[src/rtl/bank_cmd_responder_pkg.sv]
// Shared types and defaults for the single-bank DRAM command responder.
// Holds the decoded command classes, FSM states, error codes and timing defaults.
package bank_cmd_responder_pkg;

   typedef enum logic [2:0] {
      CMD_NOP = 3'd0,
      CMD_ACT = 3'd1,
      CMD_PRE = 3'd2,
      CMD_RD  = 3'd3,
      CMD_WR  = 3'd4
   } cmd_e;

   typedef enum logic [1:0] {
      S_IDLE        = 2'd0,
      S_ACTIVATING  = 2'd1,
      S_OPEN        = 2'd2,
      S_PRECHARGING = 2'd3
   } state_e;

   localparam logic [2:0] ERR_NONE         = 3'd0;
   localparam logic [2:0] ERR_ACT_NOT_IDLE = 3'd1;
   localparam logic [2:0] ERR_RW_NOT_OPEN  = 3'd2;
   localparam logic [2:0] ERR_CLASS        = 3'd3;

   localparam int unsigned TRCD_DEF = 2;
   localparam int unsigned TRP_DEF  = 2;
   localparam int unsigned TRAS_DEF = 5;
   localparam int unsigned TRC_DEF  = 6;
   localparam int unsigned TWTP_DEF = 5;
   localparam int unsigned CL_DEF   = 3;

   localparam int ROW_W = 14;
   localparam int BA_W  = 3;
   localparam int AP_BIT = 10;

   function automatic cmd_e decode_cmd(input logic ras, input logic cas, input logic we);
      cmd_e c;
      c = CMD_NOP;
      if (ras && !cas) begin
         c = we ? CMD_PRE : CMD_ACT;
      end else if (cas && !ras) begin
         c = we ? CMD_WR : CMD_RD;
      end
      return c;
   endfunction

endpackage

[src/rtl/bank_cmd_responder_if.sv]
// Command channel between a DRAM controller (master) and the bank responder (slave).
// Carries the command handshake, payload and the per-command response strobes.
interface bank_cmd_if;
   import bank_cmd_responder_pkg::*;

   logic             cmd_valid;
   logic             cmd_ready;
   logic             cmd_first;
   logic             cmd_last;
   logic [ROW_W-1:0] cmd_payload_a;
   logic [BA_W-1:0]  cmd_payload_ba;
   logic             cmd_payload_cas;
   logic             cmd_payload_ras;
   logic             cmd_payload_we;
   logic             cmd_payload_is_cmd;
   logic             cmd_payload_is_read;
   logic             cmd_payload_is_write;
   logic             rdata_valid;
   logic             wdata_accept;

   modport master (
      output cmd_valid, cmd_first, cmd_last, cmd_payload_a, cmd_payload_ba,
             cmd_payload_cas, cmd_payload_ras, cmd_payload_we,
             cmd_payload_is_cmd, cmd_payload_is_read, cmd_payload_is_write,
      input  cmd_ready, rdata_valid, wdata_accept
   );

   modport slave (
      input  cmd_valid, cmd_first, cmd_last, cmd_payload_a, cmd_payload_ba,
             cmd_payload_cas, cmd_payload_ras, cmd_payload_we,
             cmd_payload_is_cmd, cmd_payload_is_read, cmd_payload_is_write,
      output cmd_ready, rdata_valid, wdata_accept
   );

endinterface

[src/rtl/bank_cmd_responder_timer.sv]
// Load/decrement/ready down-counter for one DRAM timing constraint.
// A load on cycle N makes ready reassert on cycle N+CYCLES (the load cycle counts as one).
module bank_timer #(
   parameter int unsigned CYCLES = 2
) (
   input  logic sys_clk,
   input  logic sys_rst,
   input  logic load,
   output logic ready
);

   localparam int unsigned W = (CYCLES > 2) ? $clog2(CYCLES) : 1;
   localparam logic [W-1:0] LOAD_VAL = W'(CYCLES - 1);

   logic [W-1:0] count_q, count_d;

   always_comb begin
      count_d = count_q;
      if (load) begin
         count_d = LOAD_VAL;
      end else if (count_q != '0) begin
         count_d = count_q - W'(1);
      end
   end

   always_ff @(posedge sys_clk) begin
      if (sys_rst) begin
         count_q <= '0;
      end else begin
         count_q <= count_d;
      end
   end

   assign ready = (count_q == '0);

endmodule

[src/rtl/bank_cmd_responder.sv]
// Single-bank DRAM command responder: enforces ACT/PRE/RD/WR timing through cmd_ready,
// tracks the open row, produces read-latency strobes and flags protocol misuse.
module bank_cmd_responder
   import bank_cmd_responder_pkg::*;
#(
   parameter int unsigned TRCD = TRCD_DEF,
   parameter int unsigned TRP  = TRP_DEF,
   parameter int unsigned TRAS = TRAS_DEF,
   parameter int unsigned TRC  = TRC_DEF,
   parameter int unsigned TWTP = TWTP_DEF,
   parameter int unsigned CL   = CL_DEF
) (
   input  logic             sys_clk,
   input  logic             sys_rst,
   bank_cmd_if.slave        bus,
   output logic             row_is_open,
   output logic [ROW_W-1:0] open_row,
   output logic             proto_err,
   output logic [2:0]       err_code
);

   localparam logic [1:0] ST_IDLE        = S_IDLE;
   localparam logic [1:0] ST_ACTIVATING  = S_ACTIVATING;
   localparam logic [1:0] ST_OPEN        = S_OPEN;
   localparam logic [1:0] ST_PRECHARGING = S_PRECHARGING;

   logic [1:0]       state_q, state_d;
   logic [ROW_W-1:0] open_row_q, open_row_d;
   logic             proto_err_q, proto_err_d;
   logic [2:0]       err_code_q, err_code_d;
   logic [CL-1:0]    rd_pipe_q, rd_pipe_d;

   cmd_e       cmd;
   logic       auto_pre;
   logic       ready_c;
   logic       accept, acc_act, acc_pre, acc_rd, acc_wr, acc_rw;
   logic       trcd_rdy, trp_rdy, tras_rdy, trc_rdy, twtp_rdy;
   logic       trp_load;
   logic       eff_idle, eff_open;
   logic       class_bad;
   logic [2:0] err_new;
   logic       unused_bits;

   assign cmd      = decode_cmd(bus.cmd_payload_ras, bus.cmd_payload_cas, bus.cmd_payload_we);
   assign auto_pre = bus.cmd_payload_a[AP_BIT];

   always_comb begin
      ready_c = 1'b0;
      if (bus.cmd_valid) begin
         case (cmd)
            CMD_ACT: ready_c = trp_rdy && trc_rdy;
            CMD_PRE: ready_c = tras_rdy && twtp_rdy;
            CMD_RD,
            CMD_WR:  ready_c = trcd_rdy && (!auto_pre || (tras_rdy && twtp_rdy));
            default: ready_c = 1'b1;
         endcase
      end
   end

   assign accept  = bus.cmd_valid && ready_c;
   assign acc_act = accept && (cmd == CMD_ACT);
   assign acc_pre = accept && (cmd == CMD_PRE);
   assign acc_rd  = accept && (cmd == CMD_RD);
   assign acc_wr  = accept && (cmd == CMD_WR);
   assign acc_rw  = acc_rd || acc_wr;

   // A waiting state whose counter has already expired behaves as the state it is about to enter,
   // so a command timed exactly at tRCD/tRP is not mistaken for a protocol error.
   assign eff_idle = (state_q == ST_IDLE) || ((state_q == ST_PRECHARGING) && trp_rdy);
   assign eff_open = (state_q == ST_OPEN) || ((state_q == ST_ACTIVATING) && trcd_rdy);

   assign trp_load = (acc_pre && !eff_idle) || (acc_rw && auto_pre);

   bank_timer #(.CYCLES(TRCD)) u_trcd (.sys_clk(sys_clk), .sys_rst(sys_rst), .load(acc_act), .ready(trcd_rdy));
   bank_timer #(.CYCLES(TRP))  u_trp  (.sys_clk(sys_clk), .sys_rst(sys_rst), .load(trp_load), .ready(trp_rdy));
   bank_timer #(.CYCLES(TRAS)) u_tras (.sys_clk(sys_clk), .sys_rst(sys_rst), .load(acc_act), .ready(tras_rdy));
   bank_timer #(.CYCLES(TRC))  u_trc  (.sys_clk(sys_clk), .sys_rst(sys_rst), .load(acc_act), .ready(trc_rdy));
   bank_timer #(.CYCLES(TWTP)) u_twtp (.sys_clk(sys_clk), .sys_rst(sys_rst), .load(acc_wr), .ready(twtp_rdy));

   always_comb begin
      state_d = state_q;
      case (state_q)
         ST_IDLE: begin
            if (acc_act) state_d = ST_ACTIVATING;
         end
         ST_ACTIVATING: begin
            if (acc_act) begin
               state_d = ST_ACTIVATING;
            end else if (acc_pre || (trcd_rdy && acc_rw && auto_pre)) begin
               state_d = ST_PRECHARGING;
            end else if (trcd_rdy) begin
               state_d = ST_OPEN;
            end
         end
         ST_OPEN: begin
            if (acc_act) begin
               state_d = ST_ACTIVATING;
            end else if (acc_pre || (acc_rw && auto_pre)) begin
               state_d = ST_PRECHARGING;
            end
         end
         ST_PRECHARGING: begin
            if (acc_act) begin
               state_d = ST_ACTIVATING;
            end else if (trp_rdy) begin
               state_d = ST_IDLE;
            end
         end
         default: state_d = ST_IDLE;
      endcase
   end

   assign class_bad = accept && (cmd != CMD_NOP) &&
                      ((bus.cmd_payload_is_read  != (cmd == CMD_RD)) ||
                       (bus.cmd_payload_is_write != (cmd == CMD_WR)));

   always_comb begin
      err_new = ERR_NONE;
      if (acc_act && !eff_idle) begin
         err_new = ERR_ACT_NOT_IDLE;
      end else if (acc_rw && !eff_open) begin
         err_new = ERR_RW_NOT_OPEN;
      end else if (class_bad) begin
         err_new = ERR_CLASS;
      end
   end

   always_comb begin
      proto_err_d = proto_err_q || (err_new != ERR_NONE);
      err_code_d  = proto_err_q ? err_code_q : err_new;
      open_row_d  = acc_act ? bus.cmd_payload_a : open_row_q;
      rd_pipe_d   = CL'({rd_pipe_q, acc_rd});
   end

   always_ff @(posedge sys_clk) begin
      if (sys_rst) begin
         state_q     <= ST_IDLE;
         open_row_q  <= '0;
         proto_err_q <= 1'b0;
         err_code_q  <= ERR_NONE;
         rd_pipe_q   <= '0;
      end else begin
         state_q     <= state_d;
         open_row_q  <= open_row_d;
         proto_err_q <= proto_err_d;
         err_code_q  <= err_code_d;
         rd_pipe_q   <= rd_pipe_d;
      end
   end

   assign bus.cmd_ready    = ready_c;
   assign bus.wdata_accept = acc_wr;
   assign bus.rdata_valid  = rd_pipe_q[CL-1];
   assign row_is_open      = (state_q == ST_ACTIVATING) || (state_q == ST_OPEN);
   assign open_row         = open_row_q;
   assign proto_err        = proto_err_q;
   assign err_code         = err_code_q;

   // Framing and bank-select inputs carry no behaviour for a single bank.
   assign unused_bits = ^{bus.cmd_first, bus.cmd_last, bus.cmd_payload_ba, bus.cmd_payload_is_cmd};

endmodule

[src/flat_wrapper.sv]
// flat-port wrapper written by rule: the top's interface ports become plain ports
module bank_cmd_responder_flat import bank_cmd_responder_pkg::*;
#(
   parameter int unsigned TRCD = TRCD_DEF,
   parameter int unsigned TRP  = TRP_DEF,
   parameter int unsigned TRAS = TRAS_DEF,
   parameter int unsigned TRC  = TRC_DEF,
   parameter int unsigned TWTP = TWTP_DEF,
   parameter int unsigned CL   = CL_DEF
)
  (sys_clk, sys_rst, row_is_open, open_row, proto_err, err_code, bus_cmd_valid, bus_cmd_first, bus_cmd_last, bus_cmd_payload_a, bus_cmd_payload_ba, bus_cmd_payload_cas, bus_cmd_payload_ras, bus_cmd_payload_we, bus_cmd_payload_is_cmd, bus_cmd_payload_is_read, bus_cmd_payload_is_write, bus_cmd_ready, bus_rdata_valid, bus_wdata_accept);
  bank_cmd_if bus_i ();
  input  logic sys_clk;
  input  logic sys_rst;
  output logic row_is_open;
  output logic [ROW_W-1:0] open_row;
  output logic proto_err;
  output logic [2:0] err_code;
  input wire logic [$bits(bus_i.cmd_valid)-1:0] bus_cmd_valid;
  input wire logic [$bits(bus_i.cmd_first)-1:0] bus_cmd_first;
  input wire logic [$bits(bus_i.cmd_last)-1:0] bus_cmd_last;
  input wire logic [$bits(bus_i.cmd_payload_a)-1:0] bus_cmd_payload_a;
  input wire logic [$bits(bus_i.cmd_payload_ba)-1:0] bus_cmd_payload_ba;
  input wire logic [$bits(bus_i.cmd_payload_cas)-1:0] bus_cmd_payload_cas;
  input wire logic [$bits(bus_i.cmd_payload_ras)-1:0] bus_cmd_payload_ras;
  input wire logic [$bits(bus_i.cmd_payload_we)-1:0] bus_cmd_payload_we;
  input wire logic [$bits(bus_i.cmd_payload_is_cmd)-1:0] bus_cmd_payload_is_cmd;
  input wire logic [$bits(bus_i.cmd_payload_is_read)-1:0] bus_cmd_payload_is_read;
  input wire logic [$bits(bus_i.cmd_payload_is_write)-1:0] bus_cmd_payload_is_write;
  output wire logic [$bits(bus_i.cmd_ready)-1:0] bus_cmd_ready;
  output wire logic [$bits(bus_i.rdata_valid)-1:0] bus_rdata_valid;
  output wire logic [$bits(bus_i.wdata_accept)-1:0] bus_wdata_accept;
  assign bus_i.cmd_valid = bus_cmd_valid;
  assign bus_i.cmd_first = bus_cmd_first;
  assign bus_i.cmd_last = bus_cmd_last;
  assign bus_i.cmd_payload_a = bus_cmd_payload_a;
  assign bus_i.cmd_payload_ba = bus_cmd_payload_ba;
  assign bus_i.cmd_payload_cas = bus_cmd_payload_cas;
  assign bus_i.cmd_payload_ras = bus_cmd_payload_ras;
  assign bus_i.cmd_payload_we = bus_cmd_payload_we;
  assign bus_i.cmd_payload_is_cmd = bus_cmd_payload_is_cmd;
  assign bus_i.cmd_payload_is_read = bus_cmd_payload_is_read;
  assign bus_i.cmd_payload_is_write = bus_cmd_payload_is_write;
  assign bus_cmd_ready = bus_i.cmd_ready;
  assign bus_rdata_valid = bus_i.rdata_valid;
  assign bus_wdata_accept = bus_i.wdata_accept;
  bank_cmd_responder #(.TRCD(TRCD), .TRP(TRP), .TRAS(TRAS), .TRC(TRC), .TWTP(TWTP), .CL(CL)) u_core (.sys_clk(sys_clk), .sys_rst(sys_rst), .bus(bus_i), .row_is_open(row_is_open), .open_row(open_row), .proto_err(proto_err), .err_code(err_code));
endmodule
[config.mk]
export PLATFORM = asap7
export DESIGN_NAME = bank_cmd_responder_flat
export DESIGN_NICKNAME = d
export VERILOG_FILES = /design/src/rtl/bank_cmd_responder_pkg.sv /design/src/rtl/bank_cmd_responder_if.sv /design/src/rtl/bank_cmd_responder_timer.sv /design/src/rtl/bank_cmd_responder.sv /design/src/flat_wrapper.sv
export SDC_FILE = /design/constraint.sdc
export NUM_CORES = 1
export LEC_CHECK = 0
export BUFFER_PORTS_ARGS = -buffer_cell BUFx4_ASAP7_75t_R
export CAP_MARGIN = 10
export CORE_AREA = 3 3 9.5 12.8
export CORNER = BC
export DETAILED_ROUTE_END_ITERATION = 10
export DIE_AREA = 0 0 12.5 15.8
export PLACE_DENSITY = 0.71
export RECOVER_POWER = 50
export SLEW_MARGIN = 20
export SYNTH_ARGS = -nofsm -noshare
export SYNTH_HDL_FRONTEND = slang
export SYNTH_SLANG_ARGS = --single-unit
[constraint.sdc]
# times in ps, capacitances in fF
create_clock -name sys_clk -period 230 [get_ports sys_clk]
set_input_delay 57.5 -clock sys_clk [delete_from_list [all_inputs] [get_ports sys_clk]]
set_output_delay 57.5 -clock sys_clk [all_outputs]
set_load 0.5 [all_outputs]
### Yosys cells after proc, flatten, opt, wreduce, memory -nomap -nowiden

Cells that the tools add are included.
W data, S select, Z words.

* add/subtract/negate cells: 5
* multipliers: 0
* divide/modulo/power cells: 0
* order comparisons: 0
* eq/ne operators: 13
* shift-type cells: 0
* multiplexer cells: 28
* bitwise logic cells: 2
* reductions and logical operators: 51

Operator list (number)
* $mux W3: 11
* $logic_and A1 B1 Y1: 20
* $mux W2: 10
* $reduce_bool A3 Y1: 5
* $logic_or A1 B1 Y1: 10
* $logic_not A3 Y1: 3
* $sub A3 B1 Y3 const B: 3
* $pmux W2 S4: 1
* $eq A3 B2 Y1 const B: 2
* $reduce_bool A2 Y1: 3
* $reduce_or A2 Y1: 3
* $logic_not A1 Y1: 5
* $mux W1: 5
* $eq A2 B2 Y1 const B: 2
* $ne A4 B2 Y1 const B: 1
* $reduce_and A4 Y1: 1
* $eq A3 B1 Y1 const B: 1
* $eq A3 B3 Y1 const B: 1
* $ne A3 B1 Y1 const B: 1
* $ne A3 B2 Y1 const B: 1
* $pmux W1 S3: 1
* $eq A2 B1 Y1 const B: 1
* $logic_not A2 Y1: 1
* $ne A1 B1 Y1: 2
* 3 further kinds: 5

* flip-flop bits (word level): 34
* latch bits: 0
* memory bits (writable): 0
* bits in read-only memories: 0
* bits of input ports: 28
* output and inout port bits: 22
* logic and storage cells: 112
* memories kept: 0

### Longest topological paths before layout

Gate-level depths: netlist (run 1).

* word-level depth: 17
* gate-level depth with buffers: 7
* depth with buffers taken out: 6

### By module

Synthesis (run 1) repeated with hierarchy kept, for this count alone.

* cell total of the unflattened synthesis: 192
* area total of the unflattened synthesis: 23.911 um^2

By module, submodules not included
* bank_cmd_responder: instances 1, cells each 143, area an instance 17.481 um^2, seq. area each 6.415 um^2
* bank_timer (u_core.u_tras ...): instances 2, cells each 14, area an instance 1.793 um^2, seq. area each 0.875 um^2
* bank_timer (u_core.u_trc): instances 1, cells each 15, area an instance 1.852 um^2, seq. area each 0.875 um^2
* bank_timer (u_core.u_trcd ...): instances 2, cells each 3, area an instance 0.496 um^2, seq. area each 0.292 um^2

### Least setup slack after synthesis (run 1)

OpenSTA, ideal clock, no wires.

* path type: input to output
* from: input port bus_cmd_payload_cas
* to: output port bus_wdata_accept
* arrival time: 175.3 ps
* slack: -2.8 ps
* stages: 6
* path buffers: 0
* cell sequence: INVx1 -> AND2x2 -> AO32x1 -> AOI221x1 -> NAND3x1 -> INVx1

* longest elaborated chain between the ends: 9
* elaborated cells on any way between the ends: 14

RTL lines
* start: declaration: line flat_wrapper.sv:24 `input wire logic [$bits(bus_i.cmd_payload_cas)-1:0] bus_cmd_payload_cas;`
* $logic_and A1 B1 Y1 / $logic_not A1 Y1 (equally long branches): line bank_cmd_responder_pkg.sv:41, bank_cmd_responder_pkg.sv:39
* $mux W3 / $logic_and A1 B1 Y1 (equally long branches): line bank_cmd_responder_pkg.sv:41, bank_cmd_responder_pkg.sv:39
* $mux W3 *: line bank_cmd_responder_pkg.sv:39 `if (ras && !cas) begin`
* $eq A3 B3 Y1 / $eq A3 B2 Y1 (equally long branches): line bank_cmd_responder.sv:50, bank_cmd_responder.sv:64
* $reduce_or A2 Y1: line bank_cmd_responder.sv:50 `case (cmd)`
* $pmux W1 S3: line bank_cmd_responder.sv:50
* $mux W1: line bank_cmd_responder.sv:49 `if (bus.cmd_valid) begin`
* $logic_and A1 B1 Y1: line bank_cmd_responder.sv:60 `assign accept = bus.cmd_valid && ready_c;`
* $logic_and A1 B1 Y1 *: line bank_cmd_responder.sv:64 `assign acc_wr = accept && (cmd == CMD_WR);`
* end: declaration: line flat_wrapper.sv:32 `output wire logic [$bits(bus_i.wdata_accept)-1:0] bus_wdata_accept;`

Mark *: on every way between the ends. The rest lies on a longest branch, timed or not.

### Worst setup path in the final report (run 1)

* from: register u_core.u_trc.count_q[1]
* to: output port bus_wdata_accept

* longest elaborated chain between the ends: 6

RTL lines
* start: declaration: line bank_cmd_responder_timer.sv:15 `logic [W-1:0] count_q, count_d;`
* start signal: assignment: line bank_cmd_responder_timer.sv:30 `count_q <= count_d;`
* $logic_not A3 Y1: line bank_cmd_responder_timer.sv:34 `assign ready = (count_q == '0);`
* $logic_and A1 B1 Y1: line bank_cmd_responder.sv:51 `CMD_ACT: ready_c = trp_rdy && trc_rdy;`
* $pmux W1 S3: line bank_cmd_responder.sv:50
* $mux W1: line bank_cmd_responder.sv:49
* $logic_and A1 B1 Y1: line bank_cmd_responder.sv:60
* $logic_and A1 B1 Y1: line bank_cmd_responder.sv:64

Every way passes these cells.

==> qor.yml, run 1 <==
setup_path:
  startpoint_type: "register"
  cp_max_fo: 2
  critPathKind: "reg2out"
  cp.required_ps: 173
  crit_path_start: "u_core.u_trc.count_q[1]"
  r2r_end: "u_core.open_row[7]"
  cp_cell_sequence: "NAND2x2 -> OR3x4 -> AO32x1 -> AOI221x1 -> NAND3x1 -> INVx1 -> BUFx4f"
  crit_arrival_ps: 201
  crit-reg2reg-launch: "u_core.u_trc.count_q[1]"
  crit_family: "simple AND/OR/NAND/NOR gates"
  worst_setup_path_end_kind: "output pin"
  slowest_stage: "DFFHQNx1"
  worstRegToRegCells: 10
  r2r_setup_slack_ps: -0.3
  critPathMaxStageDelay_ps: 48
  cp_num_buf_inv: 2
sta:
  worst_slack_ps: -28.3
  whs_ps: 33.9
  slew_violations: 0
  min_period_ps: 258
  slew_headroom: 0.790
  rsz0062_at_grt: "true"
  post-route-period-util: 1.12
  finClkSkew_ps: 2.87
  worst_pin_slew_ps: 67.3
  setup_violations: 4
  hold_viol_final: 0
  max_freq_mhz: 3870
logic_synthesis:
  ys_warn_count: 1
  avgSynthCellArea_um2: 0.131
  syn_area_um2: 22.1
  synth_cell_types: 29
  ys_seq_elements: 33
  synth.top_cell.area_share: 0.436
  synth_area_leaders: "DFFHQNx1, INVx1, AO22x2"
  syn_inst: 168
  synth_top_area_cell: "DFFHQNx1"
  yosysSeqAreaShare: 0.436
  synth_nets: 196
routing:
  wirelength_um: 522
  vias_per_cell: 5.42
  first_iter_violations: 52
  wl_per_cell_um: 1.68
  drcViolationCount: 0
  wl_m3_um: 236
  wl_m2_um: 156
  vias: 1681
  firstDrtPassIters: 3
  dr_wl_m4_um: 85
  ant_nets: 0
outcome:
  violations: "setup timing"
  status: "finished, violations left"
cts:
  clk_path_buf_depth: 2
  numCtsBuffers: 5
  cts_tree: "done"
  cts.sinks: 33
  htreeDepth: 2
  path_clk_slew_ps: 23
  cts_hold_buffers: 0
  clkLatencyLatePin_ps: 37
  root_buffer: "BUFx2"
power:
  swShare: 0.229
  switchingPower_uw: 109
  p_seq_frac: 0.473
  ir_drop_mv: 4.75
  p_clk_frac: 0.363
  comb_power_share: 0.164
  intPower_uw: 367
  power_density_nw_per_um2: 15000
  p_leak_nw: 21.1
layout:
  design_area_um2: 31.7
  finalNetCount: 268
  insertedDiodeCount: 0
  drive_above_1_share: 0.483
  fillCellCount: 321
  area_delta_synth_final_pct: 43.4
  finalNonFillerCells: 310
placement:
  placed_area_um2: 29.9
  portBuffers: 42
  placed_cells: 296
  place_hpwl_um: 424
  gp_congestion: 0.483
die:
  initial_utilization: 0.364
  die-width_um: 12.5
  dieArea_um2: 198
  num_rows: 35
  ios: 50
  dieHeight_um: 15.8
  core_um2: 60.7
hold_path:
  worstHoldStart: "u_core.rd_pipe_q[1]"
  hold_class: "reg2reg"
  min_path_cells: 1
  hold_path_end: "u_core.rd_pipe_q[2]"
global_routing:
  grt_usage: 0.0320
  grt_pass1_vias: 1749
  grt_max_degree: 18
  grt_overflow: 0
  grt_first_pass_wirelength_um: 786
flow_run:
  maxCapViolCount: 0
[through the flow]
step                TNS, ps  total power, mW  worst slack, ps  utilization
global placement       -318            0.307            -15.3        0.492
CTS                   -53.3            0.475            -28.8        0.514
floorplan                 0            0.273             3.33            -
finish                -53.7            0.476            -28.3        0.521
global route           -142            0.489            -36.3        0.521
detailed placement     -310            0.308            -15.3        0.492
[sequential cells by signal, summed over array words and instances, names as in the netlist]
name / cells
u_core.open_row: 14
u_core.rd_pipe_q: 3
u_core.u_tras.count_q: 3
u_core.u_trc.count_q: 3
u_core.u_twtp.count_q: 3
u_core.err_code: 2
u_core.state_q: 2
u_core.proto_err: 1
u_core.u_trcd.count_q: 1
u_core.u_trp.count_q: 1
[area by class of cell]
class	instances	area, µm²	area share
Tap cell	70	2.04	0.0645
Clock buffer	7	0.919	0.0290
Multi-Input combinational cell	93	10.3	0.326
Timing Repair Buffer	73	7.26	0.229
Inverter	33	1.44	0.0456
Sequential cell	33	9.62	0.304
Tie cell	1	0.0437	0.00138
[metal layers]
| metal | vias to the layer above | part of all wire | GRT usage |
|---|---|---|---|
| M5 | 0 | 0.084 | 0.0196 |
| M3 | 79 | 0.45 | 0.0622 |
| M2 | 866 | 0.30 | 0.0465 |
| M7 | - | 0 | 0 |
| M6 | 0 | 0 | 0 |
| M4 | 30 | 0.16 | 0.0308 |
| M1 | 706 | - | - |
[cells in the mapped netlist]
| library cell | count |
|---|---|
| OA211x2 | 5 |
| AO32x1 | 5 |
| AO22x2 | 8 |
| XOR2x2 | 1 |
| OR3x4 | 1 |
| AND2x6 | 1 |
| AOI221x1 | 1 |
| AND4x1 | 2 |
| OR2x2 | 3 |
| AO22x1 | 7 |
| AO221x1 | 1 |
| OA21x2 | 5 |
| OR3x1 | 6 |
| AND3x1 | 7 |
| AO21x1 | 7 |
| TIELOx1 | 1 |
| AOI21x1 | 5 |
| AND3x4 | 1 |
| INVx1 | 33 |
| NOR2x1 | 11 |
| AO21x2 | 1 |
| NAND3x1 | 1 |
| BUFx2 | 6 |
| NAND2x2 | 2 |
| AND2x2 | 5 |
| BUFx6f | 3 |
| DFFHQNx1 | 33 |
| NAND2x1 | 5 |
| OR5x1 | 1 |
[power groups by stage]
stage | Sequential, mW | Clock, mW | Combinational [mW]
floorplan | 0.234 | 0 | 0.0388
global placement | 0.234 | 0 | 0.0732
detailed placement | 0.234 | 0 | 0.0734
CTS | 0.225 | 0.174 | 0.0756
global route | 0.226 | 0.181 | 0.0816
finish | 0.225 | 0.173 | 0.0779
[placed cells by master, fill, tap and decap left out]
master     n
OR5x1      1
AO22x2    10
NAND3x1    1
XOR2x2     1
AND2x2     5
TIELOx1    1
AO21x1     7
BUFx3     27
OA21x2     5
NAND2x1    5
OR3x1      6
AND3x1     7
AND2x6     1
DFFHQNx1  33
AOI221x1   1
BUFx24     1
BUFx6f     5
OA211x2    5
AO32x1     5
NOR2x1    11
AND3x4     2
AOI21x1    5
AND4x1     2
BUFx4     39
OR2x2      3
NAND2x2    2
AO221x1    1
OR3x4      1
BUFx2      6
AO21x2     1
INVx1     33
BUFx4f     2
AO22x1     5
[kinds of logic after synthesis]
family,Yosys count,synth area share
AND/OR/NAND/NOR,46,0.205
AO/OA/AOI/OAI,45,0.245
buffers and inverters,42,0.105
flip-flops,33,0.436
XOR/XNOR,1,0.00727
other,1,0.00198
[worst max-delay path by stage]
stage                                endpoint  slack (ps)  cells past startpoint
after global routing         bus_wdata_accept         -36                      7
after CTS                    bus_wdata_accept         -29                      7
after detailed placement  u_core.open_row[12]         -15                      8
final                        bus_wdata_accept         -28                      7
after global placement    u_core.open_row[11]         -15                      8
after floorplan                 bus_cmd_ready           3                      5
[what timing repair did]
action,CTS,global route
pin swaps,7,1
resized for setup,4,5
hold endpoints to repair,0,0
cloned,0,2
setup buffers,4,1
endpoints found under the setup margin,2,20
(Power assumes the default switching activity.)
==> run 2: changes to the inputs <==
- CORE_AREA: 3 3 9.5 12.8 -> 1 1 7.5 10.8
- DIE_AREA: 0 0 12.5 15.8 -> 0 0 8.5 11.8
- PLACE_DENSITY: 0.71 -> 0.69
- clock period: 230 -> 330 ps (I/O delays scaled with it)
==> qor.yml, run 2 (synthesis results as in run 1) <==
setup_path:
  slowest_stage: "NAND3x1"
  r2r_end: "u_core.u_tras.count_q[0]"
  crit_arrival_ps: 233
  worstRegToRegCells: 7
  r2r_setup_slack_ps: 70
  worst_setup_path_end_kind: "output pin"
  crit-reg2reg-launch: "u_core.u_twtp.count_q[1]"
  cp_max_fo: 6
  critPathMaxStageDelay_ps: 28
  critPathKind: "in2out"
  crit_path_start: "bus_cmd_payload_cas"
  startpoint_type: "primary input"
  cp_cell_sequence: "BUFx4 -> INVx1 -> AND2x2 -> AO32x1 -> AOI221x1 -> NAND3x1 -> INVx1 -> BUFx4"
  cp.required_ps: 248
global_routing:
  m2_usage: 0.0942
  grt_max_degree: 18
  grt_first_pass_wirelength_um: 657
  grt_usage: 0.0530
  grt_pass1_vias: 1591
  grt_use_m3: 0.111
  m4_usage: 0.0270
  grt_overflow: 0
  grt_most_used_layer: "M3"
cts:
  htreeDepth: 2
  cts_tree: "done"
  numCtsBuffers: 5
  cts-resized-gates: 0
  cts.sinks: 33
  path_clk_slew_ps: 23
  cts_setup_buffers: 0
  root_buffer: "BUFx2"
  cts_hold_buffers: 0
  clk_path_buf_depth: 2
  clkLatencyLatePin_ps: 37
layout:
  insertedDiodeCount: 0
  drive_above_1_share: 0.398
  finalNonFillerCells: 283
  finalNetCount: 238
  design_area_um2: 28.2
  largest_reg_flops: 14
  mostFrequentLayoutCell: "BUFx4"
  mostFrequentLayoutCells: "BUFx4, INVx1, DFFHQNx1"
  area_delta_synth_final_pct: 27.8
sta:
  whs_ps: 33.8
  slew_headroom: 0.740
  max_freq_mhz: 3170
  min_period_ps: 315
  post-route-period-util: 0.956
  hold_viol_final: 0
  worst_pin_slew_ps: 83.4
  finClkSkew_ps: 2.58
  rsz0062_at_grt: "false"
  setup_violations: 0
  slew_violations: 0
  final.setup.tns_ps: 0
die:
  dieArea_um2: 100
  ios: 50
  num_rows: 36
  die-width_um: 8.50
  dieHeight_um: 11.8
  core_um2: 62.5
  initial_utilization: 0.353
routing:
  wirelength_um: 402
  wl_per_cell_um: 1.42
  firstDrtPassIters: 2
  wl_m2_um: 140
  dr_wl_m4_um: 34
  ant_nets: 0
  vias: 1521
  drcViolationCount: 0
  wl_m3_um: 198
  first_iter_violations: 41
  vias_per_cell: 5.37
hold_path:
  hold_path_end: "u_core.rd_pipe_q[1]"
  hold_class: "reg2reg"
  min_path_cells: 1
  worstHoldStart: "u_core.rd_pipe_q[0]"
placement:
  placed_cells: 275
  gp_congestion: 0.501
  portBuffers: 42
  place_hpwl_um: 307
  placed_area_um2: 27.8
power:
  total_power_uw: 286
  power_density_nw_per_um2: 10100
  p_leak_nw: 17.0
  ir_drop_mv: 2.00
flow_run:
  maxCapViolCount: 0
outcome:
  status: "finished, final reports clean"
run 2: critical path, delay by kind of cell:
kind / cells / cell delay, ps
simple gates: 2 / 49
compound gates: 2 / 47
buf+inv: 4 / 53
run 2: worst max path at each step:
| stage | to | slack, ps | cells after the start |
|---|---|---|---|
| after floorplan | bus_wdata_accept | 47 | 6 |
| after global placement | bus_wdata_accept | 11 | 8 |
| after detailed placement | bus_wdata_accept | 12 | 8 |
| after CTS | bus_wdata_accept | 11 | 8 |
| after global routing | bus_wdata_accept | 7 | 8 |
| final | bus_wdata_accept | 15 | 8 |
run 2: layout make-up:
type                       instances  area [µm²]
clock buffer                       7       0.554
sequential                        33        9.62
clock inverter                     1      0.0729
fill                             338        34.2
tap                               72        2.10
tie                                1      0.0437
inverter                          33        1.44
multi-input combinational         92        9.97
timing repair buffer              44        4.40
run 2: metal layers:
metal,up-vias,share of wire
M2,780,0.35
M1,645,-
M4,27,0.085
M7,-,0
M6,0,0
M5,0,0.070
M3,69,0.49
run 2: per-stage QoR:
step / worst slack [ps] / util
after floorplan: 47.2 / -
after global placement: 11.1 / 0.444
after detailed placement: 11.7 / 0.444
after CTS: 10.6 / 0.454
after global routing: 7.03 / 0.452
final: 14.6 / 0.452
run 2: power by group:
group	switching [mW]	total, mW	internal (mW)
combinational	0.0173	0.0417	0.0244
sequential	0.00293	0.158	0.155
clock	0.0530	0.0862	0.0332
total	0.0733	0.286	0.213
==> run 3: changes to the inputs <==
- CORE_AREA: 1 1 7.5 10.8 -> 1 1 6.6 9.5
- CTS_CLUSTER_DIAMETER: not set -> 50
- DIE_AREA: 0 0 8.5 11.8 -> 0 0 7.6 10.5
- PLACE_DENSITY: 0.69 -> 0.84
==> qor.yml, run 3 (synthesis results as in run 1) <==
outcome:
  status: "finished, final reports clean"
layout:
  design_area_um2: 27.9
  insertedDiodeCount: 0
  mostFrequentLayoutCell: "BUFx4"
  area_delta_synth_final_pct: 26.5
  mostFrequentLayoutCells: "BUFx4, INVx1, DFFHQNx1"
  finalNetCount: 238
  largest_reg_flops: 14
  drive_above_1_share: 0.398
setup_path:
  startpoint_type: "primary input"
  cp.required_ps: 248
  critPathKind: "in2out"
  worst_setup_path_end_kind: "output pin"
  crit_path_start: "bus_cmd_payload_cas"
  crit_arrival_ps: 234
  crit-reg2reg-launch: "u_core.u_trc.count_q[0]"
  cp_max_fo: 6
routing:
  vias_per_cell: 5.66
  ant_nets: 0
  wl_m2_um: 135
  wirelength_um: 386
  wl_per_cell_um: 1.41
  firstDrtPassIters: 2
  routed.top_layer: "M5"
  first_iter_violations: 38
  vias: 1546
  drcViolationCount: 0
  dr_wl_m4_um: 31
  wl_m3_um: 195
global_routing:
  grt_overflow: 0
  grt_max_degree: 18
  grt_usage: 0.0647
  grt_pass1_vias: 1582
  grt_first_pass_wirelength_um: 669
sta:
  post-route-period-util: 0.959
  final.setup.tns_ps: 0
  setup_violations: 0
  rsz0062_at_grt: "false"
  hold_viol_final: 0
  worst_pin_slew_ps: 81.7
  max_freq_mhz: 3160
  worst_slack_ps: 13.5
  min_period_ps: 317
  slew_violations: 0
  slew_headroom: 0.745
  finClkSkew_ps: 3.32
placement:
  gp_congestion: 0.491
  portBuffers: 42
  place_hpwl_um: 297
  placed_area_um2: 27.5
  place_ws_ps: 11.5
power:
  p_leak_nw: 17.0
  p_clk_frac: 0.301
  comb_power_share: 0.146
  swShare: 0.255
  intPower_uw: 213
  switchingPower_uw: 72.8
  ir_drop_mv: 3.81
  total_power_uw: 285
  power_density_nw_per_um2: 10200
  p_seq_frac: 0.554
cts:
  numCtsBuffers: 5
  htreeDepth: 2
  path_clk_slew_ps: 24
  cts-resized-gates: 0
  cts_setup_buffers: 0
  cts_hold_buffers: 0
  clkLatencyLatePin_ps: 38
  root_buffer: "BUFx2"
  cts_tree: "done"
  clk_path_buf_depth: 2
  cts.sinks: 33
die:
  core_um2: 46.6
  dieArea_um2: 79.8
  initial_utilization: 0.474
  num_rows: 31
  ios: 50
  dieHeight_um: 10.5
  die-width_um: 7.60
hold_path:
  worstHoldStart: "u_core.rd_pipe_q[1]"
  hold_class: "reg2reg"
flow_run:
  maxCapViolCount: 0
-- run 3: cell counts in the layout (fill, tap and decap cells not counted) --
Identical to the previous run, type by type.
-- run 3: worst max-delay path, cell delays in order --
cell and delay [ps]:
BUFx4 17, INVx1 10, AND2x2 21, AO32x1 21, AOI221x1 26, NAND3x1 28, INVx1 8, BUFx4 18
-- run 3: final timing paths --
path	endpoint	slack [ps]	cells past startpoint
hold reg to reg	u_core.rd_pipe_q[2]	34	1
setup / recovery	bus_wdata_accept	13	8
setup reg to reg	u_core.u_tras.count_q[0]	71	7
hold / removal	u_core.rd_pipe_q[2]	34	1
-- run 3: final cells by class --
class                      instances  area (µm²)
fill                             265        18.6
clock inverter                     1      0.0729
timing repair buffer              44        4.40
inverter                          33        1.44
clock buffer                       7       0.554
tap                               62        1.81
multi-input combinational         92        9.97
tie                                1      0.0437
sequential                        33        9.62
-- run 3: power groups by stage --
stage | sequential [mW] | clock (mW) | combinational [mW]
finish | 0.158 | 0.0857 | 0.0416
detailed placement | 0.164 | 0 | 0.0424
CTS | 0.158 | 0.0877 | 0.0425
global placement | 0.164 | 0 | 0.0422
global route | 0.158 | 0.0915 | 0.0435
floorplan | 0.163 | 0 | 0.0270
-- run 3: through the flow --
| stage | util | std cells | hold WS (ps) |
|---|---|---|---|
| after floorplan | - | 168 | 32.8 |
| after global placement | 0.590 | 265 | 33.4 |
| after detailed placement | 0.590 | 265 | 33.3 |
| after CTS | 0.604 | 273 | 34.4 |
| after global routing | 0.600 | 273 | 36.2 |
| final | 0.600 | 273 | 34.4 |
-- run 3: routing by layer --
metal | vias up | track usage
M1 | 645 | -
M2 | 800 | 0.119
M3 | 70 | 0.132
M4 | 31 | 0.0330
M5 | 0 | 0.0324
M6 | 0 | 0
M7 | - | 0
